The PDK used here is ASAP7 with modified .lib files: the timing, capacitance and power values were changed, while the .lef, .gds and wire RC files are unchanged. All results below are for the modified .lib, and differ from what the original PDK gives.

<file path="config.mk">
export PLATFORM = asap7
export DESIGN_NAME = multicycle_control
export DESIGN_NICKNAME = d
export VERILOG_FILES = /design/src/rtl/ctrl_pkg.sv /design/src/rtl/alu_decoder.sv /design/src/rtl/multicycle_control.sv
export SDC_FILE = /design/constraint.sdc
export NUM_CORES = 1
export LEC_CHECK = 0
export BUFFER_PORTS_ARGS = -buffer_cell BUFx2_ASAP7_75t_R
export CAP_MARGIN = 20
export CORE_UTILIZATION = 48
export CORNER = TC
export CTS_CLUSTER_DIAMETER = 20
export DETAILED_ROUTE_END_ITERATION = 8
export PLACE_DENSITY = 0.85
export SYNTH_ARGS = -nofsm -noshare
export SYNTH_HDL_FRONTEND = slang
export SYNTH_SLANG_ARGS = --single-unit
export TC_NLDM_LIB_FILES = /design/modified/asap7sc7p5t_AO_RVT_TT_nldm_211120.lib /design/modified/asap7sc7p5t_INVBUF_RVT_TT_nldm_220122.lib /design/modified/asap7sc7p5t_OA_RVT_TT_nldm_211120.lib /design/modified/asap7sc7p5t_SIMPLE_RVT_TT_nldm_211120.lib /design/modified/asap7sc7p5t_SEQ_RVT_TT_nldm_220123.lib
</file>
<file path="constraint.sdc">
# times in ps, capacitances in fF
create_clock -name clk -period 190 [get_ports clk]
set_input_delay 19 -clock clk [delete_from_list [all_inputs] [get_ports clk]]
set_output_delay 19 -clock clk [all_outputs]
set_load 10 [all_outputs]
</file>
<file path="src/rtl/ctrl_pkg.sv">
// Shared encodings for the multicycle controller: FSM states, mux selects,
// default ALU codes and the registered control-word layout.
package ctrl_pkg;

  localparam int unsigned STATE_W = 4;

  typedef enum logic [STATE_W-1:0] {
    S_IDLE   = 4'd0,
    S_FETCH  = 4'd1,
    S_DECODE = 4'd2,
    S_EXEC   = 4'd3,
    S_ALUWB  = 4'd4,
    S_ADDIEX = 4'd5,
    S_ADDIWB = 4'd6,
    S_MEMADR = 4'd7,
    S_MEMRD  = 4'd8,
    S_MEMWB  = 4'd9,
    S_MEMWR  = 4'd10,
    S_BRANCH = 4'd11,
    S_JUMP   = 4'd12
  } state_e;

  localparam logic [1:0] ALU_SRC_B_REG   = 2'b00;
  localparam logic [1:0] ALU_SRC_B_FOUR  = 2'b01;
  localparam logic [1:0] ALU_SRC_B_IMM   = 2'b10;
  localparam logic [1:0] ALU_SRC_B_IMMSH = 2'b11;

  localparam logic [1:0] PC_SRC_ALU    = 2'b00;
  localparam logic [1:0] PC_SRC_ALUOUT = 2'b01;
  localparam logic [1:0] PC_SRC_JUMP   = 2'b10;

  localparam logic [2:0] ALU_ADD = 3'b000;
  localparam logic [2:0] ALU_SUB = 3'b001;

  typedef enum logic [1:0] {
    ALU_CLS_ADD   = 2'd0,
    ALU_CLS_SUB   = 2'd1,
    ALU_CLS_FUNCT = 2'd2
  } alu_cls_e;

  typedef struct packed {
    logic       mem_req;
    logic       mem_we;
    logic       i_or_d;
    logic       pc_write;
    logic       pc_write_cond;
    logic       reg_write;
    logic       reg_dst;
    logic       mem_to_reg;
    logic       alu_src_a;
    logic [1:0] alu_src_b;
    logic [1:0] pc_src;
    logic       instr_done;
  } ctrl_t;

  // State-only part of the control word; mem_ready-gated terms are added in the top.
  function automatic ctrl_t state_ctrl(input state_e s);
    ctrl_t c;
    c = '0;
    case (s)
      S_FETCH: begin
        c.mem_req   = 1'b1;
        c.alu_src_b = ALU_SRC_B_FOUR;
        c.pc_src    = PC_SRC_ALU;
      end
      S_DECODE: c.alu_src_b = ALU_SRC_B_IMMSH;
      S_EXEC: begin
        c.alu_src_a = 1'b1;
        c.alu_src_b = ALU_SRC_B_REG;
      end
      S_ALUWB: begin
        c.reg_dst    = 1'b1;
        c.reg_write  = 1'b1;
        c.instr_done = 1'b1;
      end
      S_ADDIEX, S_MEMADR: begin
        c.alu_src_a = 1'b1;
        c.alu_src_b = ALU_SRC_B_IMM;
      end
      S_ADDIWB: begin
        c.reg_write  = 1'b1;
        c.instr_done = 1'b1;
      end
      S_MEMRD: begin
        c.mem_req = 1'b1;
        c.i_or_d  = 1'b1;
      end
      S_MEMWB: begin
        c.reg_write  = 1'b1;
        c.mem_to_reg = 1'b1;
        c.instr_done = 1'b1;
      end
      S_MEMWR: begin
        c.mem_req = 1'b1;
        c.mem_we  = 1'b1;
        c.i_or_d  = 1'b1;
      end
      S_BRANCH: begin
        c.alu_src_a     = 1'b1;
        c.alu_src_b     = ALU_SRC_B_REG;
        c.pc_write_cond = 1'b1;
        c.pc_src        = PC_SRC_ALUOUT;
        c.instr_done    = 1'b1;
      end
      S_JUMP: begin
        c.pc_write   = 1'b1;
        c.pc_src     = PC_SRC_JUMP;
        c.instr_done = 1'b1;
      end
      default: c = '0;
    endcase
    return c;
  endfunction

endpackage

</file>
<file path="src/rtl/alu_decoder.sv">
// Selects the ALU operation: fixed add/subtract, or the instruction's funct field.
module alu_decoder
  import ctrl_pkg::*;
#(
  parameter int unsigned FUNCT_W = 3
) (
  input  alu_cls_e             cls_i,
  input  logic [FUNCT_W-1:0]   funct_i,
  output logic [FUNCT_W-1:0]   alu_control_o
);

  always_comb begin
    alu_control_o = FUNCT_W'(ALU_ADD);
    case (cls_i)
      ALU_CLS_SUB:   alu_control_o = FUNCT_W'(ALU_SUB);
      ALU_CLS_FUNCT: alu_control_o = funct_i;
      default:       alu_control_o = FUNCT_W'(ALU_ADD);
    endcase
  end

endmodule

</file>
<file path="src/rtl/multicycle_control.sv">
// Moore controller sequencing fetch/decode/execute/memory/writeback over a shared
// datapath; control word is registered from the next state, handshake terms are gated live.
module multicycle_control
  import ctrl_pkg::*;
#(
  parameter int unsigned        OP_W     = 4,
  parameter int unsigned        FUNCT_W  = 3,
  parameter logic [OP_W-1:0]    OP_RTYPE = OP_W'(4'b0000),
  parameter logic [OP_W-1:0]    OP_ADDI  = OP_W'(4'b0100),
  parameter logic [OP_W-1:0]    OP_LW    = OP_W'(4'b1011),
  parameter logic [OP_W-1:0]    OP_SW    = OP_W'(4'b1111),
  parameter logic [OP_W-1:0]    OP_BEQ   = OP_W'(4'b1000),
  parameter logic [OP_W-1:0]    OP_J     = OP_W'(4'b0010)
) (
  input  logic               clk,
  input  logic               reset_n,
  input  logic [OP_W-1:0]    op,
  input  logic [FUNCT_W-1:0] funct,
  input  logic               mem_ready,
  output logic               mem_req,
  output logic               mem_we,
  output logic               i_or_d,
  output logic               ir_write,
  output logic               pc_write,
  output logic               pc_write_cond,
  output logic               reg_write,
  output logic               reg_dst,
  output logic               mem_to_reg,
  output logic               alu_src_a,
  output logic [1:0]         alu_src_b,
  output logic [1:0]         pc_src,
  output logic [FUNCT_W-1:0] alu_control,
  output logic               instr_done,
  output logic               illegal_op
);

  state_e               state_q, state_d;
  ctrl_t                ctrl_q;
  logic [FUNCT_W-1:0]   alu_control_q, alu_control_d;
  alu_cls_e             alu_cls_d;
  logic                 known_op;

  assign known_op = (op == OP_RTYPE) || (op == OP_ADDI) || (op == OP_LW) ||
                    (op == OP_SW) || (op == OP_BEQ) || (op == OP_J);

  always_comb begin
    state_d = state_q;
    case (state_q)
      S_IDLE:   state_d = S_FETCH;
      S_FETCH:  state_d = mem_ready ? S_DECODE : S_FETCH;
      S_DECODE: begin
        if (op == OP_RTYPE)                   state_d = S_EXEC;
        else if (op == OP_ADDI)               state_d = S_ADDIEX;
        else if ((op == OP_LW) || (op == OP_SW)) state_d = S_MEMADR;
        else if (op == OP_BEQ)                state_d = S_BRANCH;
        else if (op == OP_J)                  state_d = S_JUMP;
        else                                  state_d = S_FETCH;
      end
      S_EXEC:   state_d = S_ALUWB;
      S_ADDIEX: state_d = S_ADDIWB;
      S_MEMADR: begin
        if (op == OP_LW)      state_d = S_MEMRD;
        else if (op == OP_SW) state_d = S_MEMWR;
        else                  state_d = S_FETCH;
      end
      S_MEMRD:  state_d = mem_ready ? S_MEMWB : S_MEMRD;
      S_MEMWR:  state_d = mem_ready ? S_FETCH : S_MEMWR;
      S_ALUWB, S_ADDIWB, S_MEMWB, S_BRANCH, S_JUMP: state_d = S_FETCH;
      default:  state_d = S_IDLE;
    endcase
  end

  // ALU class follows the state being entered so alu_control is registered with it.
  always_comb begin
    alu_cls_d = ALU_CLS_ADD;
    if (state_d == S_EXEC)        alu_cls_d = ALU_CLS_FUNCT;
    else if (state_d == S_BRANCH) alu_cls_d = ALU_CLS_SUB;
  end

  alu_decoder #(
    .FUNCT_W (FUNCT_W)
  ) u_alu_decoder (
    .cls_i         (alu_cls_d),
    .funct_i       (funct),
    .alu_control_o (alu_control_d)
  );

  always_ff @(posedge clk) begin
    if (!reset_n) begin
      state_q       <= S_IDLE;
      ctrl_q        <= '0;
      alu_control_q <= '0;
    end else begin
      state_q       <= state_d;
      ctrl_q        <= state_ctrl(state_d);
      alu_control_q <= alu_control_d;
    end
  end

  assign mem_req       = ctrl_q.mem_req;
  assign mem_we        = ctrl_q.mem_we;
  assign i_or_d        = ctrl_q.i_or_d;
  assign pc_write_cond = ctrl_q.pc_write_cond;
  assign reg_write     = ctrl_q.reg_write;
  assign reg_dst       = ctrl_q.reg_dst;
  assign mem_to_reg    = ctrl_q.mem_to_reg;
  assign alu_src_a     = ctrl_q.alu_src_a;
  assign alu_src_b     = ctrl_q.alu_src_b;
  assign pc_src        = ctrl_q.pc_src;
  assign alu_control   = alu_control_q;

  // Handshake-completion and opcode-check terms depend on live inputs.
  assign ir_write   = (state_q == S_FETCH) && mem_ready;
  assign pc_write   = ctrl_q.pc_write || ir_write;
  assign instr_done = ctrl_q.instr_done || ((state_q == S_MEMWR) && mem_ready);
  assign illegal_op = (state_q == S_DECODE) && !known_op;

endmodule

</file>
<file path="asap7_excerpts/config.mk">
# Excerpt of asap7/config.mk
# A value set with ?= is a default, which the design's own settings replace.
export DONT_USE_CELLS          = *x1p*_ASAP7* *xp*_ASAP7*
export DONT_USE_CELLS          += SDF* ICG*
export MIN_ROUTING_LAYER       ?= M2
export MIN_CLK_ROUTING_LAYER   ?= M4
export MAX_ROUTING_LAYER       ?= M7
</file>
<file path="asap7_excerpts/tech.lef">
# Excerpt of asap7/lef/asap7_tech_1x_201209.lef
LAYER M2
  TYPE ROUTING ;
  DIRECTION HORIZONTAL ;
  WIDTH 0.018 ;
  PITCH 0.045 0.036 ;
END M2
LAYER M3
  TYPE ROUTING ;
  DIRECTION VERTICAL ;
  PITCH 0.036 ;
  WIDTH 0.018 ;
END M3
LAYER M4
  TYPE ROUTING ;
  DIRECTION HORIZONTAL ;
  PITCH 0.048 ;
  WIDTH 0.024 ;
END M4
LAYER M5
  TYPE ROUTING ;
  DIRECTION VERTICAL ;
  PITCH 0.048 ;
  WIDTH 0.024 ;
END M5
LAYER M6
  TYPE ROUTING ;
  DIRECTION HORIZONTAL ;
  PITCH 0.064 ;
  WIDTH 0.032 ;
END M6
LAYER M7
  TYPE ROUTING ;
  DIRECTION VERTICAL ;
  PITCH 0.064 ;
  WIDTH 0.032 ;
  TYPE ROUTING ;
  DIRECTION VERTICAL ;
END M7
# Excerpt of asap7/lef/asap7sc7p5t_28_R_1x_220121a.lef
SITE asap7sc7p5t
  CLASS CORE ;
  SIZE 0.054 BY 0.270 ;
END asap7sc7p5t
</file>
<file path="asap7_excerpts/setRC.tcl">
# Excerpt of asap7/setRC.tcl
# kohm/um and fF/um, for estimates until the routed wires are extracted.
set_layer_rc -layer M2 -resistance 4.62311E-02 -capacitance 1.84542E-01
set_layer_rc -layer M3 -resistance 3.63251E-02 -capacitance 1.53955E-01
set_layer_rc -layer M4 -resistance 2.03083E-02 -capacitance 1.89434E-01
set_layer_rc -layer M5 -resistance 1.93005E-02 -capacitance 1.71593E-01
set_layer_rc -layer M6 -resistance 1.18619E-02 -capacitance 1.76146E-01
set_layer_rc -layer M7 -resistance 1.25311E-02 -capacitance 1.47030E-01
set_wire_rc -signal -resistance 3.23151E-02 -capacitance 1.73323E-01
set_wire_rc -clock -resistance 5.13971E-02 -capacitance 1.44549E-01
</file>
<file path="asap7_excerpts/modified/cells.lib">
/* Modified .lib (not the original ASAP7 values) */
/* An excerpt, not the whole library; the values are the modified ones that the flow read. Cells:
   for some kinds of gate, the type with the most instances after synthesis. It also covers part of
   the worst setup path after layout. Delay tables are given for some arcs of that path, cut to the
   rows and columns near its slews and loads. Of an arc's conditions, only those that set its delay
   on the path are kept. Further tables are examples, with their first few index points only. Units
   and nominal conditions, the same in each file, are given once. Everything else is left out. */
/* /design/modified/asap7sc7p5t_AO_RVT_TT_nldm_211120.lib (modified) */
library (asap7sc7p5t_AO_RVT_TT_nldm_211120) {
  delay_model : table_lookup;
  capacitive_load_unit (1,ff);
  leakage_power_unit : "1pW";
  time_unit : "1ps";
  voltage_unit : "1V";
  nom_voltage : 0.7;
  lu_table_template (delay_template_7x7_x1) {
    variable_1 : input_net_transition;
    variable_2 : total_output_net_capacitance;
  }
  cell (AO21x2_ASAP7_75t_R) {
    area : 0.10206;
    leakage_power () {
      value : 107.281;
    }
    pin (Y) {
      direction : output;
      function : "(A1 * A2) + (B)";
      timing () {
        related_pin : "A1";
        timing_sense : positive_unate;
        timing_type : combinational;
        cell_rise (delay_template_7x7_x1) {
          index_1 ("5, 10");
          index_2 ("1.44, 2.88");
          values ( \
            "18.8643, 22.2679", \
            "19.93, 23.3277" \
          );
        }
      }
    }
    pin (A1) {
      direction : input;
      capacitance : 0.795565;
      rise_capacitance : 0.795565;
      fall_capacitance : 0.784735;
    }
    pin (A2) {
      direction : input;
      capacitance : 0.817674;
      rise_capacitance : 0.817674;
      fall_capacitance : 0.817099;
    }
    pin (B) {
      direction : input;
      capacitance : 0.818598;
      rise_capacitance : 0.808245;
      fall_capacitance : 0.818598;
    }
  }
}
/* /design/modified/asap7sc7p5t_INVBUF_RVT_TT_nldm_220122.lib (modified) */
library (asap7sc7p5t_INVBUF_RVT_TT_nldm_211120) {
  lu_table_template (delay_template_7x7_x1) {
    variable_1 : input_net_transition;
    variable_2 : total_output_net_capacitance;
  }
  power_lut_template (power_template_7x7_x1) {
    variable_1 : input_transition_time;
    variable_2 : total_output_net_capacitance;
  }
  cell (BUFx2_ASAP7_75t_R) {
    area : 0.0729;
    leakage_power () {
      value : 77.7628;
    }
    pin (Y) {
      direction : output;
      function : "A";
    }
    pin (A) {
      direction : input;
      capacitance : 0.747991;
      rise_capacitance : 0.747991;
      fall_capacitance : 0.747922;
    }
  }
  cell (BUFx3_ASAP7_75t_R) {
    area : 0.08748;
    pin (Y) {
      direction : output;
      function : "A";
      timing () {
        related_pin : "A";
        timing_sense : positive_unate;
        timing_type : combinational;
        cell_fall (delay_template_7x7_x1) {
          index_1 ("5, 10, 20");
          index_2 ("1.44, 2.88, 5.76");
          values ( \
            "10.3165, 11.6974, 14.0277", \
            "11.3664, 12.7512, 15.0806", \
            "13.654, 15.0266, 17.3431" \
          );
        }
      }
    }
    pin (A) {
      direction : input;
      capacitance : 0.881426;
      rise_capacitance : 0.881426;
      fall_capacitance : 0.881392;
    }
  }
  cell (BUFx6f_ASAP7_75t_R) {
    area : 0.1458;
    pin (Y) {
      direction : output;
      function : "A";
      timing () {
        related_pin : "A";
        timing_sense : positive_unate;
        timing_type : combinational;
        cell_fall (delay_template_7x7_x1) {
          index_1 ("10, 20");
          index_2 ("5.76, 11.52");
          values ( \
            "12.3604, 14.6962", \
            "14.5569, 16.893" \
          );
        }
      }
    }
    pin (A) {
      direction : input;
      capacitance : 1.68402;
      rise_capacitance : 1.68237;
      fall_capacitance : 1.68402;
    }
  }
  cell (INVx1_ASAP7_75t_R) {
    area : 0.04374;
    leakage_power () {
      value : 26.6026;
    }
    pin (Y) {
      direction : output;
      function : "!A";
      timing () {
        related_pin : "A";
        timing_sense : negative_unate;
        timing_type : combinational;
        cell_rise (delay_template_7x7_x1) {
          index_1 ("5, 10, 20");
          index_2 ("0.72, 1.44");
          values ( \
            "4.28243, 6.10158", \
            "5.3936, 7.20186", \
            "7.18778, 9.46653" \
          );
        }
      }
      internal_power () {
        related_pin : "A";
        rise_power (power_template_7x7_x1) {
          index_1 ("5, 10");
          index_2 ("0.72, 1.44, 2.88");
          values ( \
            "0.114281, 0.117272, 0.119292", \
            "0.109263, 0.112084, 0.112948" \
          );
        }
      }
    }
    pin (A) {
      direction : input;
      capacitance : 0.898896;
      rise_capacitance : 0.898896;
      fall_capacitance : 0.898488;
    }
  }
}
/* /design/modified/asap7sc7p5t_OA_RVT_TT_nldm_211120.lib (modified) */
library (asap7sc7p5t_OA_RVT_TT_nldm_211120) {
  lu_table_template (delay_template_7x7_x1) {
    variable_1 : input_net_transition;
    variable_2 : total_output_net_capacitance;
  }
  power_lut_template (power_template_7x7_x1) {
    variable_1 : input_transition_time;
    variable_2 : total_output_net_capacitance;
  }
  cell (OA211x2_ASAP7_75t_R) {
    area : 0.11664;
    pin (Y) {
      direction : output;
      function : "(A1 * B * C) + (A2 * B * C)";
      timing () {
        related_pin : "B";
        timing_sense : positive_unate;
        timing_type : combinational;
        when : "(A1 * A2 * C)";
        cell_fall (delay_template_7x7_x1) {
          index_1 ("5, 10");
          index_2 ("1.44, 2.88, 5.76");
          values ( \
            "34.0373, 37.9261, 44.1614", \
            "35.7303, 39.6518, 45.8503" \
          );
        }
      }
    }
    pin (A1) {
      direction : input;
      capacitance : 0.624758;
      rise_capacitance : 0.618397;
      fall_capacitance : 0.624758;
    }
    pin (A2) {
      direction : input;
      capacitance : 0.661642;
      rise_capacitance : 0.661313;
      fall_capacitance : 0.661642;
    }
    pin (B) {
      direction : input;
      capacitance : 0.504079;
      rise_capacitance : 0.504079;
      fall_capacitance : 0.496063;
    }
    pin (C) {
      direction : input;
      capacitance : 0.517701;
      rise_capacitance : 0.517701;
      fall_capacitance : 0.506696;
    }
  }
  cell (OA21x2_ASAP7_75t_R) {
    area : 0.10206;
    leakage_power () {
      value : 83.5763;
    }
    pin (Y) {
      direction : output;
      function : "(A1 * B) + (A2 * B)";
      internal_power () {
        related_pin : "B";
        when : "(!A1 * A2)";
        rise_power (power_template_7x7_x1) {
          index_1 ("5, 10");
          index_2 ("1.44, 2.88");
          values ( \
            "0.16305, 0.17093", \
            "0.159574, 0.167216" \
          );
        }
      }
    }
    pin (A1) {
      direction : input;
      capacitance : 0.709996;
      rise_capacitance : 0.700346;
      fall_capacitance : 0.709996;
    }
    pin (A2) {
      direction : input;
      capacitance : 0.74866;
      rise_capacitance : 0.747423;
      fall_capacitance : 0.74866;
    }
    pin (B) {
      direction : input;
      capacitance : 0.732997;
      rise_capacitance : 0.732997;
      fall_capacitance : 0.723342;
    }
  }
}
/* /design/modified/asap7sc7p5t_SIMPLE_RVT_TT_nldm_211120.lib (modified) */
library (asap7sc7p5t_SIMPLE_RVT_TT_nldm_211120) {
  lu_table_template (delay_template_7x7_x1) {
    variable_1 : input_net_transition;
    variable_2 : total_output_net_capacitance;
  }
  cell (AND2x2_ASAP7_75t_R) {
    area : 0.08748;
    leakage_power () {
      value : 61.4123;
    }
    pin (Y) {
      direction : output;
      function : "(A * B)";
    }
    pin (A) {
      direction : input;
      capacitance : 0.492993;
      rise_capacitance : 0.492993;
      fall_capacitance : 0.479505;
    }
    pin (B) {
      direction : input;
      capacitance : 0.536848;
      rise_capacitance : 0.536546;
      fall_capacitance : 0.536848;
    }
  }
  cell (AND2x4_ASAP7_75t_R) {
    area : 0.1458;
    pin (Y) {
      direction : output;
      function : "(A * B)";
      timing () {
        related_pin : "A";
        timing_sense : positive_unate;
        timing_type : combinational;
        cell_fall (delay_template_7x7_x1) {
          index_1 ("20, 40");
          index_2 ("2.88, 5.76");
          values ( \
            "19.057, 21.4483", \
            "24.2131, 26.6026" \
          );
        }
      }
    }
    pin (A) {
      direction : input;
      capacitance : 1.04328;
      rise_capacitance : 1.04328;
      fall_capacitance : 1.02014;
    }
    pin (B) {
      direction : input;
      capacitance : 1.00615;
      rise_capacitance : 1.00516;
      fall_capacitance : 1.00615;
    }
  }
  cell (AND3x4_ASAP7_75t_R) {
    area : 0.20412;
    pin (Y) {
      direction : output;
      function : "(A * B * C)";
      timing () {
        related_pin : "A";
        timing_sense : positive_unate;
        timing_type : combinational;
        cell_fall (delay_template_7x7_x1) {
          index_1 ("5, 10, 20");
          index_2 ("2.88, 5.76");
          values ( \
            "18.0951, 20.7391", \
            "19.3543, 21.9984", \
            "22.164, 24.7982" \
          );
        }
      }
    }
    pin (A) {
      direction : input;
      capacitance : 1.01481;
      rise_capacitance : 1.01336;
      fall_capacitance : 1.01481;
    }
    pin (B) {
      direction : input;
      capacitance : 0.9719;
      rise_capacitance : 0.9719;
      fall_capacitance : 0.934699;
    }
    pin (C) {
      direction : input;
      capacitance : 1.00449;
      rise_capacitance : 1.00449;
      fall_capacitance : 0.966206;
    }
  }
  cell (MAJx2_ASAP7_75t_R) {
    area : 0.13122;
    leakage_power () {
      value : 72.7572;
    }
    pin (Y) {
      direction : output;
      function : "(A * B) + (A * C) + (B * C)";
      timing () {
        related_pin : "A";
        timing_sense : positive_unate;
        timing_type : combinational;
        cell_rise (delay_template_7x7_x1) {
          index_1 ("5, 10, 20");
          index_2 ("1.44, 2.88, 5.76");
          values ( \
            "18.3175, 21.5678, 27.0867", \
            "19.5644, 22.8083, 28.3269", \
            "22.2986, 25.5298, 31.0477" \
          );
        }
      }
    }
    pin (A) {
      direction : input;
      capacitance : 0.651404;
      rise_capacitance : 0.651007;
      fall_capacitance : 0.651404;
    }
    pin (B) {
      direction : input;
      capacitance : 1.2292;
      rise_capacitance : 1.21946;
      fall_capacitance : 1.2292;
    }
    pin (C) {
      direction : input;
      capacitance : 1.04532;
      rise_capacitance : 1.04532;
      fall_capacitance : 1.04441;
    }
  }
  cell (NAND3x1_ASAP7_75t_R) {
    area : 0.16038;
    leakage_power () {
      value : 74.871;
    }
    pin (Y) {
      direction : output;
      function : "(!A) + (!B) + (!C)";
      timing () {
        related_pin : "A";
        timing_sense : negative_unate;
        timing_type : combinational;
        cell_rise (delay_template_7x7_x1) {
          index_1 ("5, 10");
          index_2 ("0.72, 1.44, 2.88");
          values ( \
            "8.06732, 10.717, 15.6581", \
            "9.42739, 12.0922, 17.0468" \
          );
        }
      }
    }
    pin (A) {
      direction : input;
      capacitance : 1.37119;
      rise_capacitance : 1.37004;
      fall_capacitance : 1.37119;
    }
    pin (B) {
      direction : input;
      capacitance : 1.33595;
      rise_capacitance : 1.33595;
      fall_capacitance : 1.2796;
    }
    pin (C) {
      direction : input;
      capacitance : 1.28048;
      rise_capacitance : 1.28048;
      fall_capacitance : 1.21881;
    }
  }
  cell (NOR2x1_ASAP7_75t_R) {
    area : 0.08748;
    leakage_power () {
      value : 35.287;
    }
    pin (Y) {
      direction : output;
      function : "(!A * !B)";
      timing () {
        related_pin : "A";
        timing_sense : negative_unate;
        timing_type : combinational;
        cell_rise (delay_template_7x7_x1) {
          index_1 ("5, 10");
          index_2 ("0.72, 1.44");
          values ( \
            "8.64141, 11.2537", \
            "10.0414, 12.6743" \
          );
        }
      }
    }
    pin (A) {
      direction : input;
      capacitance : 1.44196;
      rise_capacitance : 1.38779;
      fall_capacitance : 1.44196;
    }
    pin (B) {
      direction : input;
      capacitance : 1.46474;
      rise_capacitance : 1.46474;
      fall_capacitance : 1.46118;
    }
  }
  cell (OR4x1_ASAP7_75t_R) {
    area : 0.10206;
    leakage_power () {
      value : 50.6313;
    }
    pin (Y) {
      direction : output;
      function : "(A) + (B) + (C) + (D)";
      timing () {
        related_pin : "A";
        timing_sense : positive_unate;
        timing_type : combinational;
        cell_rise (delay_template_7x7_x1) {
          index_1 ("5, 10, 20");
          index_2 ("0.72, 1.44, 2.88");
          values ( \
            "7.55804, 9.27483, 12.5357", \
            "8.50718, 10.2159, 13.4798", \
            "10.1395, 11.8492, 15.1174" \
          );
        }
      }
    }
    pin (A) {
      direction : input;
      capacitance : 0.757142;
      rise_capacitance : 0.757142;
      fall_capacitance : 0.752472;
    }
    pin (B) {
      direction : input;
      capacitance : 0.700856;
      rise_capacitance : 0.687164;
      fall_capacitance : 0.700856;
    }
    pin (C) {
      direction : input;
      capacitance : 0.695677;
      rise_capacitance : 0.682027;
      fall_capacitance : 0.695677;
    }
    pin (D) {
      direction : input;
      capacitance : 0.720385;
      rise_capacitance : 0.704586;
      fall_capacitance : 0.720385;
    }
  }
  cell (XOR2x2_ASAP7_75t_R) {
    area : 0.16038;
    leakage_power () {
      value : 81.3603;
    }
    pin (Y) {
      direction : output;
      function : "(A * !B) + (!A * B)";
      timing () {
        related_pin : "A";
        timing_sense : positive_unate;
        timing_type : combinational;
        when : "!B";
        cell_rise (delay_template_7x7_x1) {
          index_1 ("5, 10");
          index_2 ("1.44, 2.88, 5.76");
          values ( \
            "13.8864, 16.2415, 20.2777", \
            "14.6136, 16.967, 21.0032" \
          );
        }
      }
    }
    pin (A) {
      direction : input;
      capacitance : 1.04975;
      rise_capacitance : 0.956628;
      fall_capacitance : 1.04975;
    }
    pin (B) {
      direction : input;
      capacitance : 1.10812;
      rise_capacitance : 1.10812;
      fall_capacitance : 1.09934;
    }
  }
}
/* /design/modified/asap7sc7p5t_SEQ_RVT_TT_nldm_220123.lib (modified) */
library (asap7sc7p5t_SEQ_RVT_TT_nldm_220123) {
  lu_table_template (delay_template_7x7) {
    variable_1 : input_net_transition;
    variable_2 : total_output_net_capacitance;
  }
  power_lut_template (passive_power_template_7x1) {
    variable_1 : input_transition_time;
  }
  cell (DFFHQNx1_ASAP7_75t_R) {
    area : 0.2916;
    leakage_power () {
      value : 105.679;
    }
    pin (QN) {
      direction : output;
      function : "IQN";
    }
    pin (CLK) {
      direction : input;
      capacitance : 0.612409;
      rise_capacitance : 0.612062;
      fall_capacitance : 0.612409;
      internal_power () {
        when : "(!D * !QN)";
        fall_power (passive_power_template_7x1) {
          index_1 ("5, 10");
          values ( \
            "0.797633, 0.792863" \
          );
        }
      }
    }
    pin (D) {
      direction : input;
      capacitance : 0.72088;
      rise_capacitance : 0.72088;
      fall_capacitance : 0.716861;
    }
    ff (IQN,IQNN) {
      clocked_on : "CLK";
      next_state : "!D";
    }
  }
  cell (DFFHQNx2_ASAP7_75t_R) {
    area : 0.30618;
    pin (QN) {
      direction : output;
      function : "IQN";
      timing () {
        related_pin : "CLK";
        timing_sense : non_unate;
        timing_type : rising_edge;
        cell_fall (delay_template_7x7) {
          index_1 ("20, 40");
          index_2 ("2.88, 5.76");
          values ( \
            "54.4414, 61.956", \
            "58.9685, 66.4861" \
          );
        }
      }
    }
    pin (CLK) {
      direction : input;
      capacitance : 0.612568;
      rise_capacitance : 0.612568;
      fall_capacitance : 0.612126;
    }
    pin (D) {
      direction : input;
      capacitance : 0.721147;
      rise_capacitance : 0.721147;
      fall_capacitance : 0.717077;
    }
    ff (IQN,IQNN) {
      clocked_on : "CLK";
      next_state : "!D";
    }
  }
}
</file>
(results with the modified .lib)
[Word level (Yosys, flattened, before mapping)]
Index checks and enable logic that the tools add are counted.
Word-level totals
  register bits after elaboration: 21
  bits of input ports: 10
  output and inout bits: 19
  word-level logic and storage cells: 92
Cells by class
  equality and inequality tests: 31
  muxes and demuxes: 26
  reductions and logical operators: 21
Operators by type and width (count)
  equality test 4 bit, second input constant: 13
  equality test 4 x 3 -> 1 bit, second input constant: 9
  2-to-1 mux 4 bit: 8
  case mux 4 bit (8 select lines): 1
  equality test 4 x 2 -> 1 bit, second input constant: 5
  2-to-1 mux 1 bit: 12
  equality test 4 x 1 -> 1 bit, second input constant: 2
  logical NOT 4 bit: 2
  logical OR 1 bit: 8
  case mux 2 bit (3 select lines): 1
  case mux 3 bit (2 select lines): 1
  OR reduction 3 bit: 2
  OR reduction 6 bit: 1
  OR reduction 5 bit: 1
  2-to-1 mux 2 bit: 2
  case mux 2 bit (2 select lines): 1
  OR reduction 2 bit: 2
  OR reduction 4 bit: 1
  logical AND 1 bit: 3
  equality test 2 x 1 -> 1 bit, second input constant: 1
  equality test 2 bit, second input constant: 1
  logical NOT 1 bit: 1

[Longest topological paths before layout]
  word-level depth: 12
  depth in mapped cells: 7
  mapped depth without buffers: 5

[Cells and area by module]
A second synthesis with hierarchy kept.
Unflattened totals
  cell total of the unflattened synthesis: 127
  area total of the unflattened synthesis: 15.513 µm²
By module, submodules not included
  multicycle_control: instances 1, cells each 121, area an instance 15.047 µm², sequential area each 6.124 µm²
  alu_decoder: instances 1, cells each 6, area an instance 0.467 µm², sequential area each 0.000 µm²

[Worst setup path before layout]
Ideal clock, no wire load.
  path type: register -> register
  start: reg state_q[0]
  end: reg ctrl_q, in the netlist alu_src_b[0]
  arrival time: 200.2 ps
  data required time: 176.1 ps
  slack: -24.1 ps
  cell stages (with the launch flop): 6
  buffers on the path: 0
  clock period less this slack: 214.1 ps
  path through: DFFHQNx1 -> INVx1 -> AND2x2 -> AND4x1 -> AND2x2 -> AO21x2
On the way
  longest elaborated chain between the ends: 6
  elaborated cells between the ends (all ways): 21
  classes of those cells: eq/ne: 16; mux: 2; reduce/logical: 3
Ends and longest elaborated chain
  start: declaration: RTL line multicycle_control.sv:37  | state_e state_q, state_d;
  start signal: assignment: RTL line multicycle_control.sv:94  | state_q <= state_d;
  equality test 4 x 3 -> 1 bit (tied with other cells): RTL line multicycle_control.sv:48  | case (state_q)
  OR reduction 6 bit (no line)
  case mux 4 bit (8 select lines) *: RTL line multicycle_control.sv:48
  equality test 4 x 3 -> 1 bit: RTL line ctrl_pkg.sv:60  | case (s)
  OR reduction 2 bit
  case mux 2 bit (3 select lines) *: RTL line ctrl_pkg.sv:60
  end signal: assignment: RTL line multicycle_control.sv:95  | ctrl_q <= state_ctrl(state_d);
  end: declaration: RTL line multicycle_control.sv:38  | ctrl_t ctrl_q;
Every way passes the cells marked *; elsewhere a longest branch is shown, timed or not.
A chain may end at the register's enable or synchronous reset.

[Final worst setup path]
  start: reg state_q[3]
  end: out illegal_op
On the way
  longest elaborated chain between the ends: 2
Ends and longest elaborated chain
  equality test 4 x 2 -> 1 bit: RTL line multicycle_control.sv:116  | assign illegal_op = (state_q == S_DECODE) && !known_op;
  logical AND 1 bit: RTL line multicycle_control.sv:116
  end: declaration: RTL line multicycle_control.sv:34  | output logic illegal_op
Every way passes these cells.

[The excerpt's cells in the synthesized netlist]
Instances and area
  INVx1: count 24, total area 1.050 µm²
  DFFHQNx1: count 21, total area 6.124 µm²
  AND2x2: count 8, total area 0.700 µm²
  OA21x2: count 7, total area 0.714 µm²
  AO21x2: count 5, total area 0.510 µm²
  BUFx2: count 5, total area 0.364 µm²
  OA211x2: count 3, total area 0.350 µm²
  NOR2x1: count 3, total area 0.262 µm²
  XOR2x2: count 2, total area 0.321 µm²
  MAJx2: count 2, total area 0.262 µm²
  OR4x1: count 2, total area 0.204 µm²
  BUFx3: count 2, total area 0.175 µm²
  AND3x4: count 1, total area 0.204 µm²
  NAND3x1: count 1, total area 0.160 µm²
  AND2x4: count 1, total area 0.146 µm²
  BUFx6f: count 1, total area 0.146 µm²
  types not in the excerpt (19): count 36, total area 4.243 µm²
  total: count 124, total area 15.936 µm²

[Slew, load and delay along the final worst setup path]
With extracted wires. A load is pins plus wire; the timer also models wire resistance, so a delay can differ from the table's value at that load.
Start of the path
  path type: register -> output
  launch clock arrival: 31.6 ps
Arcs
  DFFHQNx2: arc CLK to QN, transitions rise to fall, wire delay to the input 0.0 ps, slew at the input 27.6 ps, load capacitance 3.20 fF, arc delay 56.9 ps, output arrival 88.5 ps
  AND2x4: arc A to Y, transitions fall to fall, wire delay to the input 0.2 ps, slew at the input 25.3 ps, load capacitance 2.21 fF, arc delay 19.8 ps, output arrival 108.6 ps
  AND3x4: arc A to Y, transitions fall to fall, wire delay to the input 0.2 ps, slew at the input 6.8 ps, load capacitance 1.99 fF, arc delay 17.7 ps, output arrival 126.4 ps
  BUFx3: arc A to Y, transitions fall to fall, wire delay to the input 0.1 ps, slew at the input 8.0 ps, load capacitance 1.42 fF, arc delay 10.9 ps, output arrival 137.5 ps
  OA211x2: arc B to Y, transitions fall to fall, wire delay to the input 0.1 ps, slew at the input 5.0 ps, load capacitance 1.87 fF, arc delay 35.1 ps, output arrival 172.7 ps
  BUFx6f: arc A to Y, transitions fall to fall, wire delay to the input 0.2 ps, slew at the input 16.6 ps, load capacitance 10.14 fF, arc delay 15.1 ps, output arrival 188.0 ps
At the end point
  arrival time: 188.8 ps
  data required time: 171.0 ps
  slack: -17.8 ps

(results with the modified .lib)
==> key figures <==
GRT
  – Vias in the first global route: 1257
  – Wire length of the first global-routing pass: 530 um
  – GR Util All Layers: 0.0678
  – Congestion Overflow GR: 0
  – Largest net degree at the start of global routing: 14

Die
  – Core Region: between 30 and 40 um2
  – Boundary Pins: 29
  – Die area: 60.2 um2
  – DIE WIDTH: 7.76 um
  – Initial Util: 0.491
  – Die Y: ~7.8 um
  – FP Rows: 21

Synthesis
  – Ys async rst share: 0
  – Simple-gate area share of the yosys netlist: 0.258
  – Yosys top cell by area: DFFHQNx1
  – Syn Area/Cell: about 0.13 um2
  – Yosys warning total: 1
  – Area share of fa/ha/maj cells after synthesis: 0.0165
  – Largest family of logic cells by synthesized area: simple AND/OR/NAND/NOR gates
  – Cells after Synth: 124
  – Primary FF master, synth: DFFHQNx1
  – Largest cells by area after synthesis: DFFHQNx1 (38%), INVx1 (6.6%), OA21x2 (4.5%)
  – Top post-synthesis cells by count: INVx1 (24), DFFHQNx1 (21), AND2x2 (8)
  – Post-synthesis xor/xnor area fraction: 0.0311
  – Synth Cell Area: 15.9 um2
  – Yosys reg bits: 21
  – Compound-Gate Fraction of Synth Area: 0.190
  – Syn Nets: between 100 and 150
  – Top-count cell post-synth: INVx1
  – Synth unique cells: 35
  – Sequential element share of the synthesized area: 0.384
  – Top-area cell type share of the netlist area: 0.384

Detailed routing
  – First drt pass iteration count: 2
  – ANT nets after route: 0
  – M4 Wirelength: 32 um
  – Routed wire length: 304 um
  – Via Count: roughly 1200
  – M3 wire length: approximately 160 um
  – WL M2: 99 um
  – Mean number of vias per cell: 5.74
  – WL per Instance: 1.40 um
  – DR iter-0 viols: 43
  – DRC violation count after routing: 0

Timing
  – Slew margin rel.: 0.879
  – Final Worst Setup Slack: -17.8 ps
  – Fmax: 4810 MHz
  – RSZ-0062 raised after global routing: yes
  – Final setup violation count: 8
  – Worst clock skew: 3.21 ps
  – Tmin final: just over 200 ps
  – Worst-margin pin slew: 38.7 ps
  – Period utilization: 1.09
  – Fin. Hold Viols: 0
  – Final Max Tran Viols: 0

Cells and area
  – Design Area, Final: 21.9 um2
  – Post-layout util: 0.676
  – Share of layout cells above drive strength 1: 0.600
  – Fill count: between 150 and 200
  – Top reg by flops: state_q
  – Largest register FFs: 4
  – Nets: 186
  – Antenna Cells: 0
  – Synth-to-layout area growth: 37.6%

Worst setup path
  – Setup Crit Path Kind: register to output port
  – Worst Setup End Kind: output port
  – Crit path DAT: approximately 190 ps
  – CP startpoint kind: register
  – Max Fanout on Critical Path: 2
  – CP required: roughly 170 ps
  – Reg2reg setup slack: -14 ps

Placed design
  – DP Area: 20.2 um2
  – Dpl hpwl: 235 um
  – Routability cong.: 0.514
  – PortBufs: 28
  – Worst slack, placed: -10.8 ps

Clock tree
  – CTS HTree Levels: 1
  – Clock tree buffer depth: 2
  – Skew-Pair Late Insertion Delay: 32 ps
  – CTS tree: built
  – Clock sink count: 21
  – Reg clk slew, reported paths: 28 ps
  – Cts bufs inserted: 3
  – Root buf cell: BUFx2

Run status
  – Outcome: finished, violations left
  – Failing checks: negative setup slack

Pwr
  – P_leak: ~12 nW
  – Peak VDD IR: 13.5 mV
  – Pwr dens: 17600 nW/um2

Hold path
  – Hold/Removal Path Class: primary input to register

Job
  – Max-cap violations: 0
==> through the flow <==
step	TNS (ps)	instances	hold slack, ps	power (mW)
3_3_place_gp	-31.8	204	30.9	0.299
2_1_floorplan	-43.1	124	20.4	0.270
6_report	-98.4	217	3.71	0.385
4_1_cts	-88.6	216	3.75	0.384
3_5_place_dp	-45.8	204	30.9	0.299
5_1_grt	-121	217	2.97	0.393
==> power by group <==
part,switching [mW],internal [mW]
sequential,0.00249,0.190
clock,0.0494,0.0305
combinational,0.0510,0.0620
==> final cells by class <==
class	instances	area, um2	area share
multi-input combinational	69	8.25	0.376
sequential	21	6.15	0.281
timing repair buffer	56	4.87	0.222
tap	42	1.22	0.0559
inverter	25	1.15	0.0525
clock buffer	3	0.219	0.00997
clock inverter	1	0.0583	0.00266
==> critical path, cell delays in order, from the launching register on <==
cell	delay, ps
DFFHQNx2	57
AND2x4	20
AND3x4	18
BUFx3	11
OA211x2	35
BUFx6f	15
==> what timing repair did <==
item	CTS	global route
hold buffers	2	0
endpoints found under the hold margin	2	0
pin swaps	10	3
setup endpoints to repair	9	9
gates resized for setup	18	1
setup buffers	6	1
==> cell families after synthesis <==
logic type | Yosys count
adder cells (fa/ha/maj) | 2
flip-flops | 21
AO/OA/AOI/OAI | 26
AND/OR/NAND/NOR | 38
buffers and inverters | 34
XOR/XNOR | 3
==> path summary, 6_finish.rpt <==
kind,startpoint,endpoint,depth (start not counted)
max,state_q[3],illegal_op,5
min,funct[1],alu_control[1],3
max reg2reg,state_q[3],alu_src_a,6
min reg2reg,state_q[2],mem_to_reg,4
==> layout by cell type, fill, tap and decap left out, types with 2 or more instances in the layout <==
master,count
AND2x2,7
AND2x4,2
AND3x1,6
AND3x4,3
AND4x2,4
AND5x1,3
AO21x1,5
AO21x2,5
AOI211x1,2
BUFx2,29
BUFx3,24
BUFx6f,6
DFFHQNx1,19
DFFHQNx2,2
INVx1,23
INVx2,2
MAJx2,2
NOR2x1,2
OA211x2,3
OA21x2,7
OR4x1,2
XOR2x2,2
==> per-layer routing <==
| layer | up-vias | share of wire | global-route usage |
|---|---|---|---|
| M1 | 517 | - | - |
| M2 | 653 | 0.33 | 0.128 |
| M3 | 65 | 0.54 | 0.156 |
| M4 | 10 | 0.11 | 0.0210 |
| M5 | 0 | 0.026 | 0.0225 |
| M6 | 0 | 0 | 0 |
| M7 | - | 0 | 0 |
Power figures use the tool's default switching activity.
